<file path="config.mk">
export PLATFORM = asap7
export DESIGN_NAME = calc_input_ctrl
export DESIGN_NICKNAME = d
export VERILOG_FILES = /design/src/rtl/calc_input_ctrl.sv
export SDC_FILE = /design/constraint.sdc
export NUM_CORES = 1
export LEC_CHECK = 0
export BUFFER_PORTS_ARGS = -buffer_cell BUFx4_ASAP7_75t_R
export CORE_ASPECT_RATIO = 0.9
export CORE_UTILIZATION = 42
export CORNER = BC
export DETAILED_ROUTE_END_ITERATION = 16
export PLACE_DENSITY = 0.61
export SETUP_SLACK_MARGIN = 2.0
export SLEW_MARGIN = 20
export SYNTH_ARGS = -nofsm -noshare
export SYNTH_HDL_FRONTEND = slang
export SYNTH_SLANG_ARGS = --single-unit
</file>
<file path="constraint.sdc">
# times in ps, capacitances in fF
create_clock -name clk -period 203 [get_ports clk]
set_input_delay 10.15 -clock clk [delete_from_list [all_inputs] [get_ports clk]]
set_output_delay 10.15 -clock clk [all_outputs]
set_load 10 [all_outputs]
</file>
<file path="src/rtl/calc_input_ctrl.sv">
// Input controller for a 4-bit calculator: debounces two push-buttons and
// walks a small entry FSM that latches operand A, operand B and the opcode
// from the slide switches. All outputs come straight from flops.
module calc_input_ctrl #(
    parameter int unsigned DEBOUNCE_CYCLES = 16
) (
    input  logic       clk,
    input  logic       rst_n,
    input  logic [3:0] sw,
    input  logic       btn_next,
    input  logic       btn_clear,
    output logic [3:0] a,
    output logic [3:0] b,
    output logic [2:0] op,
    output logic       valid,
    output logic       err,
    output logic [1:0] stage
);

    // Counter only needs to reach DEBOUNCE_CYCLES-1 before the level flips.
    localparam int unsigned CntW = (DEBOUNCE_CYCLES > 1) ? $clog2(DEBOUNCE_CYCLES) : 1;
    localparam logic [CntW-1:0] CntMax = CntW'(DEBOUNCE_CYCLES - 1);

    typedef enum logic [1:0] {
        StEnterA  = 2'd0,
        StEnterB  = 2'd1,
        StEnterOp = 2'd2,
        StReady   = 2'd3
    } state_e;

    // Bit 0 is btn_next, bit 1 is btn_clear throughout.
    logic [1:0]           run_q, run_d;
    logic [1:0]           btn_s1_q, btn_s1_d, btn_s2_q, btn_s2_d;
    logic [3:0]           sw_s1_q, sw_s1_d, sw_s2_q, sw_s2_d;
    logic [1:0]           lvl_q, lvl_d;
    logic [1:0][CntW-1:0] cnt_q, cnt_d;
    logic [1:0]           press_q, press_d;
    state_e               state_q, state_d;
    logic [3:0]           a_q, a_d, b_q, b_d;
    logic [2:0]           op_q, op_d;
    logic                 valid_q, valid_d;
    logic                 err_q, err_d;

    // Reset release is synchronized: logic only starts once run_q[1] is set,
    // while assertion still clears everything asynchronously.
    always_comb begin
        run_d    = {run_q[0], 1'b1};
        btn_s1_d = {btn_clear, btn_next};
        btn_s2_d = btn_s1_q;
        sw_s1_d  = sw;
        sw_s2_d  = sw_s1_q;
    end

    // Debounce: a level moves only after DEBOUNCE_CYCLES disagreeing samples in a row.
    always_comb begin
        lvl_d   = lvl_q;
        cnt_d   = cnt_q;
        press_d = 2'b00;
        for (int i = 0; i < 2; i++) begin
            if (run_q[1]) begin
                if (btn_s2_q[i] != lvl_q[i]) begin
                    if (cnt_q[i] == CntMax) begin
                        lvl_d[i]   = btn_s2_q[i];
                        cnt_d[i]   = '0;
                        press_d[i] = btn_s2_q[i];
                    end else begin
                        cnt_d[i] = cnt_q[i] + CntW'(1);
                    end
                end else begin
                    cnt_d[i] = '0;
                end
            end
        end
    end

    // Entry FSM: clear has priority over next; opcode 3 with b==0 is rejected.
    always_comb begin
        state_d = state_q;
        a_d     = a_q;
        b_d     = b_q;
        op_d    = op_q;
        err_d   = 1'b0;
        if (press_q[1]) begin
            a_d     = 4'd0;
            b_d     = 4'd0;
            op_d    = 3'd0;
            state_d = StEnterA;
        end else if (press_q[0]) begin
            case (state_q)
                StEnterA: begin
                    a_d     = sw_s2_q;
                    state_d = StEnterB;
                end
                StEnterB: begin
                    b_d     = sw_s2_q;
                    state_d = StEnterOp;
                end
                StEnterOp: begin
                    if (sw_s2_q[2:0] == 3'd3 && b_q == 4'd0) begin
                        err_d = 1'b1;
                    end else begin
                        op_d    = sw_s2_q[2:0];
                        state_d = StReady;
                    end
                end
                default: state_d = StEnterA;
            endcase
        end
        valid_d = (state_d == StReady);
    end

    // All state, asynchronously cleared by rst_n.
    always_ff @(posedge clk or negedge rst_n) begin
        if (!rst_n) begin
            run_q    <= 2'b00;
            btn_s1_q <= 2'b00;
            btn_s2_q <= 2'b00;
            sw_s1_q  <= 4'd0;
            sw_s2_q  <= 4'd0;
            lvl_q    <= 2'b00;
            cnt_q    <= '0;
            press_q  <= 2'b00;
            state_q  <= StEnterA;
            a_q      <= 4'd0;
            b_q      <= 4'd0;
            op_q     <= 3'd0;
            valid_q  <= 1'b0;
            err_q    <= 1'b0;
        end else begin
            run_q    <= run_d;
            btn_s1_q <= btn_s1_d;
            btn_s2_q <= btn_s2_d;
            sw_s1_q  <= sw_s1_d;
            sw_s2_q  <= sw_s2_d;
            lvl_q    <= lvl_d;
            cnt_q    <= cnt_d;
            press_q  <= press_d;
            state_q  <= state_d;
            a_q      <= a_d;
            b_q      <= b_d;
            op_q     <= op_d;
            valid_q  <= valid_d;
            err_q    <= err_d;
        end
    end

    assign a     = a_q;
    assign b     = b_q;
    assign op    = op_q;
    assign valid = valid_q;
    assign err   = err_q;
    assign stage = state_q;

endmodule

</file>
## Yosys cells after proc, flatten, opt, wreduce, memory -nomap -nowiden

Index checks and enable logic that the tools add are counted.
Widths: inputs -> output; s select.

| storage, ports and cells | value |
|---|---|
| flip-flop bits (word level) | 41 |
| bits in latches | 0 |
| RAM bits | 0 |
| bits in read-only memories | 0 |
| bits of input ports | 8 |
| word-level logic and storage cells | 67 |
| memories kept | 0 |

| operators by class | value |
|---|---|
| $add $sub $neg | 2 |
| multipliers | 0 |
| div/mod/pow operators | 0 |
| $lt $le $gt $ge | 0 |
| equality and inequality tests | 9 |
| shifts and indexed selects | 0 |
| mux-type cells | 28 |
| bitwise logic cells | 0 |
| reductions and logical operators | 12 |

Operator list:

| kind | number |
|---|---|
| $mux 4 | 10 |
| $mux 3 | 4 |
| $mux 1 | 10 |
| $reduce_and 3->1 | 3 |
| $add 4x1->4 const B | 2 |
| $eq 4x4->1 const B | 2 |
| $reduce_bool 2->1 | 4 |
| $mux 2 | 3 |
| $pmux 2 s3 | 1 |
| $eq 2x2->1 const B | 2 |
| $logic_not 4->1 | 1 |
| $reduce_and 2->1 | 2 |
| $eq 3x2->1 const B | 1 |
| $eq 2x1->1 const B | 1 |
| $logic_not 2->1 | 1 |
| $ne 1x1->1 | 2 |
| $ne 2x2->1 const B | 1 |
| $logic_and 1x1->1 | 1 |

## Logic depth before layout (Yosys ltp)

Gate-level depths: netlist (run 1).

| logic depth | value |
|---|---|
| depth in word-level cells | 7 |
| gate-level depth with buffers | 5 |

## Worst setup path before layout (run 1)

OpenSTA, ideal clock, no wires.

| timing | value |
|---|---|
| path type | register to register |
| start | reg b_q[3], in the netlist b[3] |
| end | reg op_q[2], in the netlist op[2] |
| library setup time | 14.8 ps |
| data arrival time | 147.9 ps |
| required time | 188.2 ps |
| setup slack | 40.3 ps |
| cell stages (with the launch flop) | 5 |
| path buffers | 0 |
| period minus slack after synthesis | 162.7 ps |
| cells stage by stage | DFFASRHQNx1 > INVx2 > OR5x2 > NAND2x1 > OA211x2 |

| on the way | value |
|---|---|
| word-level cells in the longest chain between the ends | 4 |

Ends and longest elaborated chain:

| element | RTL line | RTL |
|---|---|---|
| start, declared | 39 | `logic [3:0] a_q, a_d, b_q, b_d;` |
| start signal, assigned | 125 | `b_q <= 4'd0;` |
| start signal, assigned | 140 | `b_q <= b_d;` |
| $logic_not 4->1 | 99 | `if (sw_s2_q[2:0] == 3'd3 && b_q == 4'd0) begin` |
| $logic_and 1x1->1 | 99 |  |
| $ne 2x2->1 (no line) | -- |  |
| $reduce_and 3->1 (no line) | -- |  |
| end signal, assigned | 141 | `op_q <= op_d;` |
| end, declared | 40 | `logic [2:0] op_q, op_d;` |

Every way passes these cells.
A chain may end at the register's enable or synchronous reset.

==> impl_metrics.ini, run 1 <==
[timing]
drv_slew = 0
rsz0062_at_grt = false
hold_viol_final = 0
clock-skew-final_ps = 3.71
whs_ps = 8.18
setup_viol = 0
fin_crit_ps = 166
setup_tns_ps = 0
setup_ws_ps = 37.2
max_clock_freq_mhz = 6030
worstMarginPinSlew_ps = 130
slew_headroom_pct = 59.3
finalCritPeriodShare_pct = 81.7

[finish]
antenna_cells = 0
fin_nets = 239
layout_common_cells = TIEHIx1 (42), DFFASRHQNx1 (41), INVx1 (28)
syn_to_final_growth_pct = 30.3
layoutNonFillerInstCount = 284
layout-drive-gt1-share_pct = 35.8
final_common_cell = TIEHIx1

[yosys]
yosys.area.top_type = DFFASRHQNx1
syn_avg_cell_area_sq_um = 0.170
synthTopCellsByArea = DFFASRHQNx1 (63%), INVx1 (5.0%), NAND2x1 (4.3%)
synth_top_area_share_pct = 63.5
synth_area_sq_um = 24.5
synth_warnings = 1
yosysSeqAreaShare_pct = 63.5
synth_ff_type = DFFASRHQNx1
synth_cell_type_count = 21
synthArstFlopShare_pct = 100
synthCells = 144
synth_seq_cells = 41

[clocking]
cts_num_sinks = 41
path_clk_slew_ps = 27
postCtsSetupRepairBufs = 0
clk_latency_ps = 39
root_buffer = BUFx2
cts_max_level = 2
cts_buffers = 5
cts_buffer_depth = 2
cts_tree = built

[drt]
avgRoutedWirePerCell_um = 1.32
dr.first_iter.drc_count = 22
vias_per_cell = 5.20
dr.pass1.iters = 2
m2_length_um = 141
dr_wl_m3_um = 197
drc = 0
vias = 1478
wl_um = 374
final_antenna_net_count = 0
m4_length_um = 21

[outcome]
status = finished clean

[critical_path]
worst_setup_path_end_kind = flip-flop
path_buf_inv = 0
slowest_delay_ps = 59
worst-setup-path-type = flip-flop to flip-flop
path_cells = OR3x1, OR2x2, XOR2x2, AND2x2
critical-path-slowest-cell = DFFASRHQNx1
path_delay_family = simple AND/OR/NAND/NOR gates
critPathLaunchType = flip-flop
critPathRequiredTime_ps = 230
critical_path_peak_fanout = 6
arrival_ps = 193

[placement]
gp_congestion = 0.539
dp_hpwl_um = 266
dp_slack_ps = 40.3
io_buffers = 22
dp_cells = 256

[floorplan]
rows = 26
dieArea_sq_um = 92.9
die_x_um = 10.0
ioPinCount = 23
initial_core_util_pct = 43.7
fp.dieH_um = 9.24
core_area_sq_um = 56.1

[power]
p_total_mw = 0.486
pwr_density_cell_nw_per_um2 = 15200
p_leak_nw = 14.4
power.switching_mw = 0.150
power_frac_comb_pct = 16.0
p_clk_share_pct = 33.1
vdd_drop_max_mv = 4.13
switching_share_pct = 30.9
intPower_mw = 0.336
p_seq_share_pct = 50.8

[grt]
overflow = 0
track_usage_pct = 5.23
grt_max_degree = 42
grt_pass1_vias = 1464
grt_pass1_wl_um = 620

[worst_hold_path]
hold_path_class = input port to flip-flop

[job]
max_cap_viol_count = 0
-- state kept, by name (all words and copies together) (netlist names) --
signal and cells:
a 4, op 3, run_q 2, lvl_q 2, b 4, stage 2, btn_s1_q 2, btn_s2_q 2
valid 1, sw_s1_q 4, cnt_q 8, sw_s2_q 4, err 1, press_q 2
-- synthesized netlist by cell type (all sizes together), types with 4 or more instances --
cell        n
OR2         4
OA21        4
NAND2      12
XOR2        6
AND3        9
OA211       9
AND2        6
INV        30
DFFASRHQN  41
BUF         4
-- through the flow --
step / utilization (%) / instance area, sq um
2_1_floorplan: - / 26.3
3_3_place_gp: 53.1 / 29.8
3_5_place_dp: 53.1 / 29.8
4_1_cts: 56.9 / 31.9
5_1_grt: 56.9 / 31.9
6_report: 56.9 / 31.9
-- power by group through the flow --
| stage | registers (mW) | clock network [mW] | logic, mW |
|---|---|---|---|
| after floorplan | 0.251 | 0 | 0.0555 |
| after global placement | 0.254 | 0 | 0.0690 |
| after detailed placement | 0.254 | 0 | 0.0694 |
| after CTS | 0.247 | 0.164 | 0.0778 |
| after global routing | 0.249 | 0.171 | 0.0818 |
| final | 0.247 | 0.161 | 0.0779 |
-- final timing paths --
| check | from | to | slack [ps] | depth (start not counted) |
|---|---|---|---|---|
| setup reg to reg | run_q[1]$_DFF_PN0_ | cnt_q[7]$_DFFE_PN0P_ | 37 | 4 |
| min in group asynchronous | rst_n | sw_s1_q[1]$_DFF_PN0_ | 17 | 3 |
| max in group asynchronous | rst_n | err$_DFF_PN0_ | 155 | 3 |
| hold / removal | btn_clear | btn_s1_q[1]$_DFF_PN0_ | 8 | 4 |
| hold reg to reg | btn_s1_q[0]$_DFF_PN0_ | btn_s2_q[0]$_DFF_PN0_ | 28 | 1 |
| setup / recovery | run_q[1]$_DFF_PN0_ | cnt_q[7]$_DFFE_PN0P_ | 37 | 4 |
-- kinds of logic after synthesis --
| kind of cell | share of synthesized area [%] |
|---|---|
| DFF | 63.5 |
| buffers and inverters | 6.96 |
| other | 0.179 |
| AOI/OAI and AO/OA | 11.1 |
| and+or+nand+nor | 14.4 |
| xor gates and xnor gates | 3.93 |
-- tightest hold or removal path, delay by kind of cell --
family / cells / cell delay, ps
buf+inv: 4 / 52
-- repair_timing --
item	CTS	global route
hold buffers	20	0
resized for setup	0	0
hold endpoints to repair	47	0
-- layout make-up --
cell class                 instances  area (sq um)
clock buffer                       7         0.612
sequential                        41          15.5
fill                             292          24.2
timing repair buffer              43          3.79
clock inverter                     1        0.0729
inverter                          30          1.34
multi-input combinational         68          7.20
tie                               42          1.84
tap                               52          1.52
-- routing by layer --
metal	GRT usage, %	part of all wire [%]	vias to the layer above
M7	0	0	-
M6	0	0	0
M5	1.86	3.7	0
M4	2.30	5.6	15
M3	10.9	53	49
M2	10.5	38	834
M1	-	-	580
Note: power is estimated with default switching activity, not from simulation.
==> run 2, diff against run 1 <==
--- a/config.mk
+++ b/config.mk
@@ -10,7 +10,7 @@
 export CORE_UTILIZATION = 42
 export CORNER = BC
 export DETAILED_ROUTE_END_ITERATION = 16
-export PLACE_DENSITY = 0.61
+export PLACE_DENSITY = 0.63
 export SETUP_SLACK_MARGIN = 2.0
 export SLEW_MARGIN = 20
 export SYNTH_ARGS = -nofsm -noshare
==> constraint.sdc (replaced) <==
# times in ps, capacitances in fF
create_clock -name clk -period 140 [get_ports clk]
set_input_delay 7 -clock clk [delete_from_list [all_inputs] [get_ports clk]]
set_output_delay 7 -clock clk [all_outputs]
set_load 10 [all_outputs]
==> impl_metrics.ini, run 2 (synthesis results as in run 1) <==
[drt]
drc = 0
vias = 1674
wl_um = 398
dr_wl_m3_um = 212
final_antenna_net_count = 0
dr.first_iter.drc_count = 17
m4_length_um = 29
m2_length_um = 142
vias_per_cell = 5.23
dr.pass1.iters = 4
avgRoutedWirePerCell_um = 1.24

[clocking]
cts_max_level = 2
cts_buffers = 5
cts_tree = built
cts_num_sinks = 41
cts_buffer_depth = 2
root_buffer = BUFx2
clk_latency_ps = 38
path_clk_slew_ps = 26

[finish]
top_register = cnt_q
fin_util_pct = 64.3
layoutNonFillerInstCount = 320
largest_reg_flops = 8
antenna_cells = 0
seq_area_sq_um = 15.5
fin_nets = 276
layout_common_cells = TIEHIx1 (42), DFFASRHQNx1 (41), BUFx3 (34)
final_common_cell = TIEHIx1
nFillCells = 305
multiInputGateArea_sq_um = 7.44
layout-drive-gt1-share_pct = 47.0
syn_to_final_growth_pct = 47.2

[critical_path]
critical-path-slowest-cell = DFFASRHQNx1
critPathLaunchType = flip-flop
path_depth = 4
critical_path_peak_fanout = 4
worst-setup-path-type = flip-flop to flip-flop
path_cells = OR3x1, OR2x2, XOR2x2, AND2x2
path_delay_family = simple AND/OR/NAND/NOR gates
r2r_cells = 4
path_buf_inv = 0
arrival_ps = 179
worst_setup_path_end_kind = flip-flop
critPathRequiredTime_ps = 166
slowest_delay_ps = 53

[timing]
setup_viol = 22
fin_crit_ps = 153
finalCritPeriodShare_pct = 109
setup_ws_ps = -12.8
max_clock_freq_mhz = 6540
slew_headroom_pct = 57.7
drv_slew = 0
clock-skew-final_ps = 3.36
worstMarginPinSlew_ps = 136
hold_viol_final = 0
rsz0062_at_grt = true

[grt]
grt_use_m2_pct = 11.5
grt_max_degree = 42
grt_pass1_vias = 1611
grt_use_m3_pct = 11.8
top_usage_layer = M3
track_usage_pct = 5.68
grtUsagem4_pct = 2.30
overflow = 0
grt_pass1_wl_um = 676

[worst_hold_path]
hold_path_class = input port to flip-flop
whs_path_depth = 4

[power]
vdd_drop_max_mv = 6.80
pwr_density_cell_nw_per_um2 = 20400
p_leak_nw = 20.6

[placement]
gp_congestion = 0.528
dp_cells = 278
io_buffers = 22
dp_hpwl_um = 273

[floorplan]
fp.dieH_um = 9.24
core_area_sq_um = 56.1
dieArea_sq_um = 92.9
ioPinCount = 23
die_x_um = 10.0
initial_core_util_pct = 43.7
rows = 26

[job]
max_cap_viol_count = 0

[outcome]
status = finished with violations
failed_checks = setup timing
run 2: cell count changes in the layout (fill, tap and decap cells not counted), sizes merged:
cell  previous run  this run
BUF             50        85
OR3              3         4
run 2: layer usage:
layer  part of all wire, %  up-vias
M7                       0        -
M6                       0        0
M5                     3.3        0
M4                     7.3       17
M3                      53       72
M2                      36      930
M1                       -      655
run 2: worst reg2reg max path: stages (launching register included):
cell and delay [ps]:
DFFASRHQNx1 53, OR3x1 27, OR2x2 22, XOR2x2 25, AND2x2 14
run 2: where the power goes:
group / internal (mW) / switching, mW
Combinational: 0.0806 / 0.0640
Clock: 0.101 / 0.138
Sequential: 0.332 / 0.0201
Total: 0.514 / 0.222
run 2: cell type report:
class | instances | area share (%)
Clock inverter | 1 | 0.202
Multi-Input combinational cell | 69 | 20.6
Timing Repair Buffer | 79 | 21.1
Inverter | 30 | 4.00
Sequential cell | 41 | 43.1
Clock buffer | 6 | 1.66
Tie cell | 42 | 5.10
Tap cell | 52 | 4.21
run 2: what timing repair did:
| item | CTS | global route |
|---|---|---|
| gates resized for setup | 19 | 3 |
| endpoints found under the setup margin | 26 | 27 |
| setup buffers | 9 | 5 |
| pin swaps | 11 | 8 |
| hold buffers | 20 | 0 |
| cloned | 1 | 0 |
| endpoints found under the hold margin | 47 | 0 |
run 2: stage by stage:
step                      area (sq um)  total power, mW  hold slack [ps]  setup TNS, ps  worst slack, ps
final                             36.1            0.736             5.59           -108            -12.8
after floorplan                   26.5            0.445            -9.90           -137            -17.1
after CTS                         35.4            0.739             3.94          -85.3            -12.1
after detailed placement          31.9            0.489             13.3          -73.3            -12.5
after global placement            31.9            0.486             13.2          -49.0            -10.3
after global routing              36.1            0.763             1.87           -193            -15.3
run 2: worst paths after layout:
path,startpoint,slack [ps],endpoint
worst max-delay path,run_q[1]$_DFF_PN0_,-13,cnt_q[7]$_DFFE_PN0P_
worst min-delay path,sw[3],6,sw_s1_q[3]$_DFF_PN0_
worst max register to register,run_q[1]$_DFF_PN0_,-13,cnt_q[7]$_DFFE_PN0P_
worst min register to register,btn_s1_q[1]$_DFF_PN0_,28,btn_s2_q[1]$_DFF_PN0_
max in group asynchronous,rst_n,94,b[3]$_DFFE_PN0P_
min in group asynchronous,rst_n,14,sw_s2_q[3]$_DFF_PN0_
==> run 3, diff against run 2 <==
--- a/config.mk
+++ b/config.mk
@@ -7,10 +7,11 @@
 export LEC_CHECK = 0
 export BUFFER_PORTS_ARGS = -buffer_cell BUFx4_ASAP7_75t_R
 export CORE_ASPECT_RATIO = 0.9
-export CORE_UTILIZATION = 42
+export CORE_UTILIZATION = 45
 export CORNER = BC
+export CTS_BUF_LIST = BUFx8_ASAP7_75t_R
 export DETAILED_ROUTE_END_ITERATION = 16
-export PLACE_DENSITY = 0.63
+export PLACE_DENSITY = 0.66
 export SETUP_SLACK_MARGIN = 2.0
 export SLEW_MARGIN = 20
 export SYNTH_ARGS = -nofsm -noshare
==> impl_metrics.ini, run 3 (synthesis results as in run 1) <==
[placement]
placed_cell_area_sq_um = 31.9
io_buffers = 22
dp_cells = 276
dp_hpwl_um = 277
gp_congestion = 0.524

[critical_path]
critPathLaunchType = flip-flop
worst_setup_path_end_kind = flip-flop
slowest_delay_ps = 49
critPathRequiredTime_ps = 162
r2r-end = cnt_q[7]$_DFFE_PN0P_
arrival_ps = 173
path_buf_inv = 0
path_delay_family = simple AND/OR/NAND/NOR gates
worst-setup-path-type = flip-flop to flip-flop
timing.rr.start = run_q[1]$_DFF_PN0_
crit_start = run_q[1]$_DFF_PN0_
path_cells = OR3x1, OR2x2, XOR2x2, AND2x2
r2r_cells = 4
endpoint = cnt_q[7]$_DFFE_PN0P_
critical-path-slowest-cell = DFFASRHQNx1
r2r_slack_ps = -11
critical_path_peak_fanout = 4
path_depth = 4

[finish]
antenna_cells = 0
layout-drive-gt1-share_pct = 44.4
fin_nets = 267
largest_reg_flops = 8
final_common_cell = TIEHIx1
layout_common_cells = TIEHIx1 (42), DFFASRHQNx1 (41), INVx1 (26)
top_register = cnt_q
layoutNonFillerInstCount = 309
stdcell_area_sq_um = 35.2
syn_to_final_growth_pct = 43.6

[power]
p_leak_nw = 18.8
vdd_drop_max_mv = 7.21
pwr_density_cell_nw_per_um2 = 23700
p_total_mw = 0.835

[outcome]
status = finished with violations
failed_checks = setup timing

[timing]
clock-skew-final_ps = 1.76
slew_headroom_pct = 68.1
whs_ps = 5.28
max_clock_freq_mhz = 6640
finalCritPeriodShare_pct = 108
setup_tns_ps = -48.8
setup_ws_ps = -10.7
worstMarginPinSlew_ps = 102
drv_slew = 0
fin_crit_ps = 151
hold_viol_final = 0
rsz0062_at_grt = true
setup_viol = 14

[floorplan]
fp.dieH_um = 9.00
core_area_sq_um = 52.1
die_x_um = 9.78
initial_core_util_pct = 47.0
rows = 25
ioPinCount = 23
dieArea_sq_um = 88.0

[worst_hold_path]
hold_path_class = input port to asynchronous set/reset pin

[grt]
track_usage_pct = 5.88
grt_pass1_vias = 1551
grt_max_degree = 34
grt_pass1_wl_um = 655
overflow = 0

[drt]
avgRoutedWirePerCell_um = 1.26
vias_per_cell = 5.28
vias = 1631
final_antenna_net_count = 0
dr.first_iter.drc_count = 18
drc = 0
dr.pass1.iters = 2
wl_um = 389

[job]
max_cap_viol_count = 0

[clocking]
cts_buffers = 5
clk_latency_ps = 36
cts_buffer_depth = 2
cts_tree = built
cts_num_sinks = 41
root_buffer = BUFx8
path_clk_slew_ps = 12
cts_max_level = 2
[run 3: cell count changes in the layout (fill, tap and decap cells not counted), moves of 3 or more]
cell    delta
BUFx2      -3
BUFx3     -10
BUFx4f     +5
BUFx6f     -3
BUFx8      +6
[run 3: worst min path at each step]
stage          startpoint                    to  slack, ps  depth (start not counted)
2_1_floorplan       rst_n      a[0]$_DFFE_PN0P_        -10                          0
3_3_place_gp        sw[2]  sw_s1_q[2]$_DFF_PN0_         13                          1
3_5_place_dp        sw[3]  sw_s1_q[3]$_DFF_PN0_         13                          1
4_1_cts             rst_n    stage[1]$_DFF_PN0_          5                          4
5_1_grt             rst_n    stage[1]$_DFF_PN0_          5                          4
6_report            rst_n  cnt_q[7]$_DFFE_PN0P_          5                          4
[run 3: per-layer routing]
metal / global-route usage, % / vias to the layer above / wire, um
M2: 12.3 / 903 / 151
M6: 0 / 0 / 0
M3: 12.1 / 77 / 193
M7: 0 / - / 0
M4: 2.20 / 16 / 32
M5: 2.10 / 0 / 12
M1: - / 635 / -
[run 3: area by class of cell]
cell class	instances	area, sq um
Tie cell	42	1.84
Tap cell	50	1.46
Sequential cell	41	15.5
Fill cell	270	16.9
Clock buffer	6	1.05
Timing Repair Buffer	71	6.50
Clock inverter	1	0.0437
Multi-Input combinational cell	68	7.33
Inverter	30	1.41
[run 3: metrics by stage]
stage	setup slack, ps	util (%)
finish	-10.7	67.5
detailed placement	-11.9	61.1
global route	-12.4	67.5
global placement	-10.6	61.1
floorplan	-17.1	-
CTS	-10.1	67.0
[run 3: worst min-delay path, delay by kind of cell]
kind     cells  cell delay (ps)
buf+inv      4               54
[run 3: where the power goes]
part / switching (mW) / leakage, nW / total, mW / internal, mW
Clock: 0.138 / 0.930 / 0.333 / 0.195
Sequential: 0.0202 / 4.42 / 0.356 / 0.335
Combinational: 0.0646 / 13.5 / 0.146 / 0.0816
Total: 0.223 / 18.8 / 0.835 / 0.612
[run 3: timing repair]
item / CTS / global route
gates cloned: 0 / 0
pin swaps: 9 / 3
hold buffers: 22 / 0
gates resized for setup: 4 / 7
endpoints found under the hold margin: 47 / 0
setup buffers: 3 / 1
endpoints found under the setup margin: 22 / 25
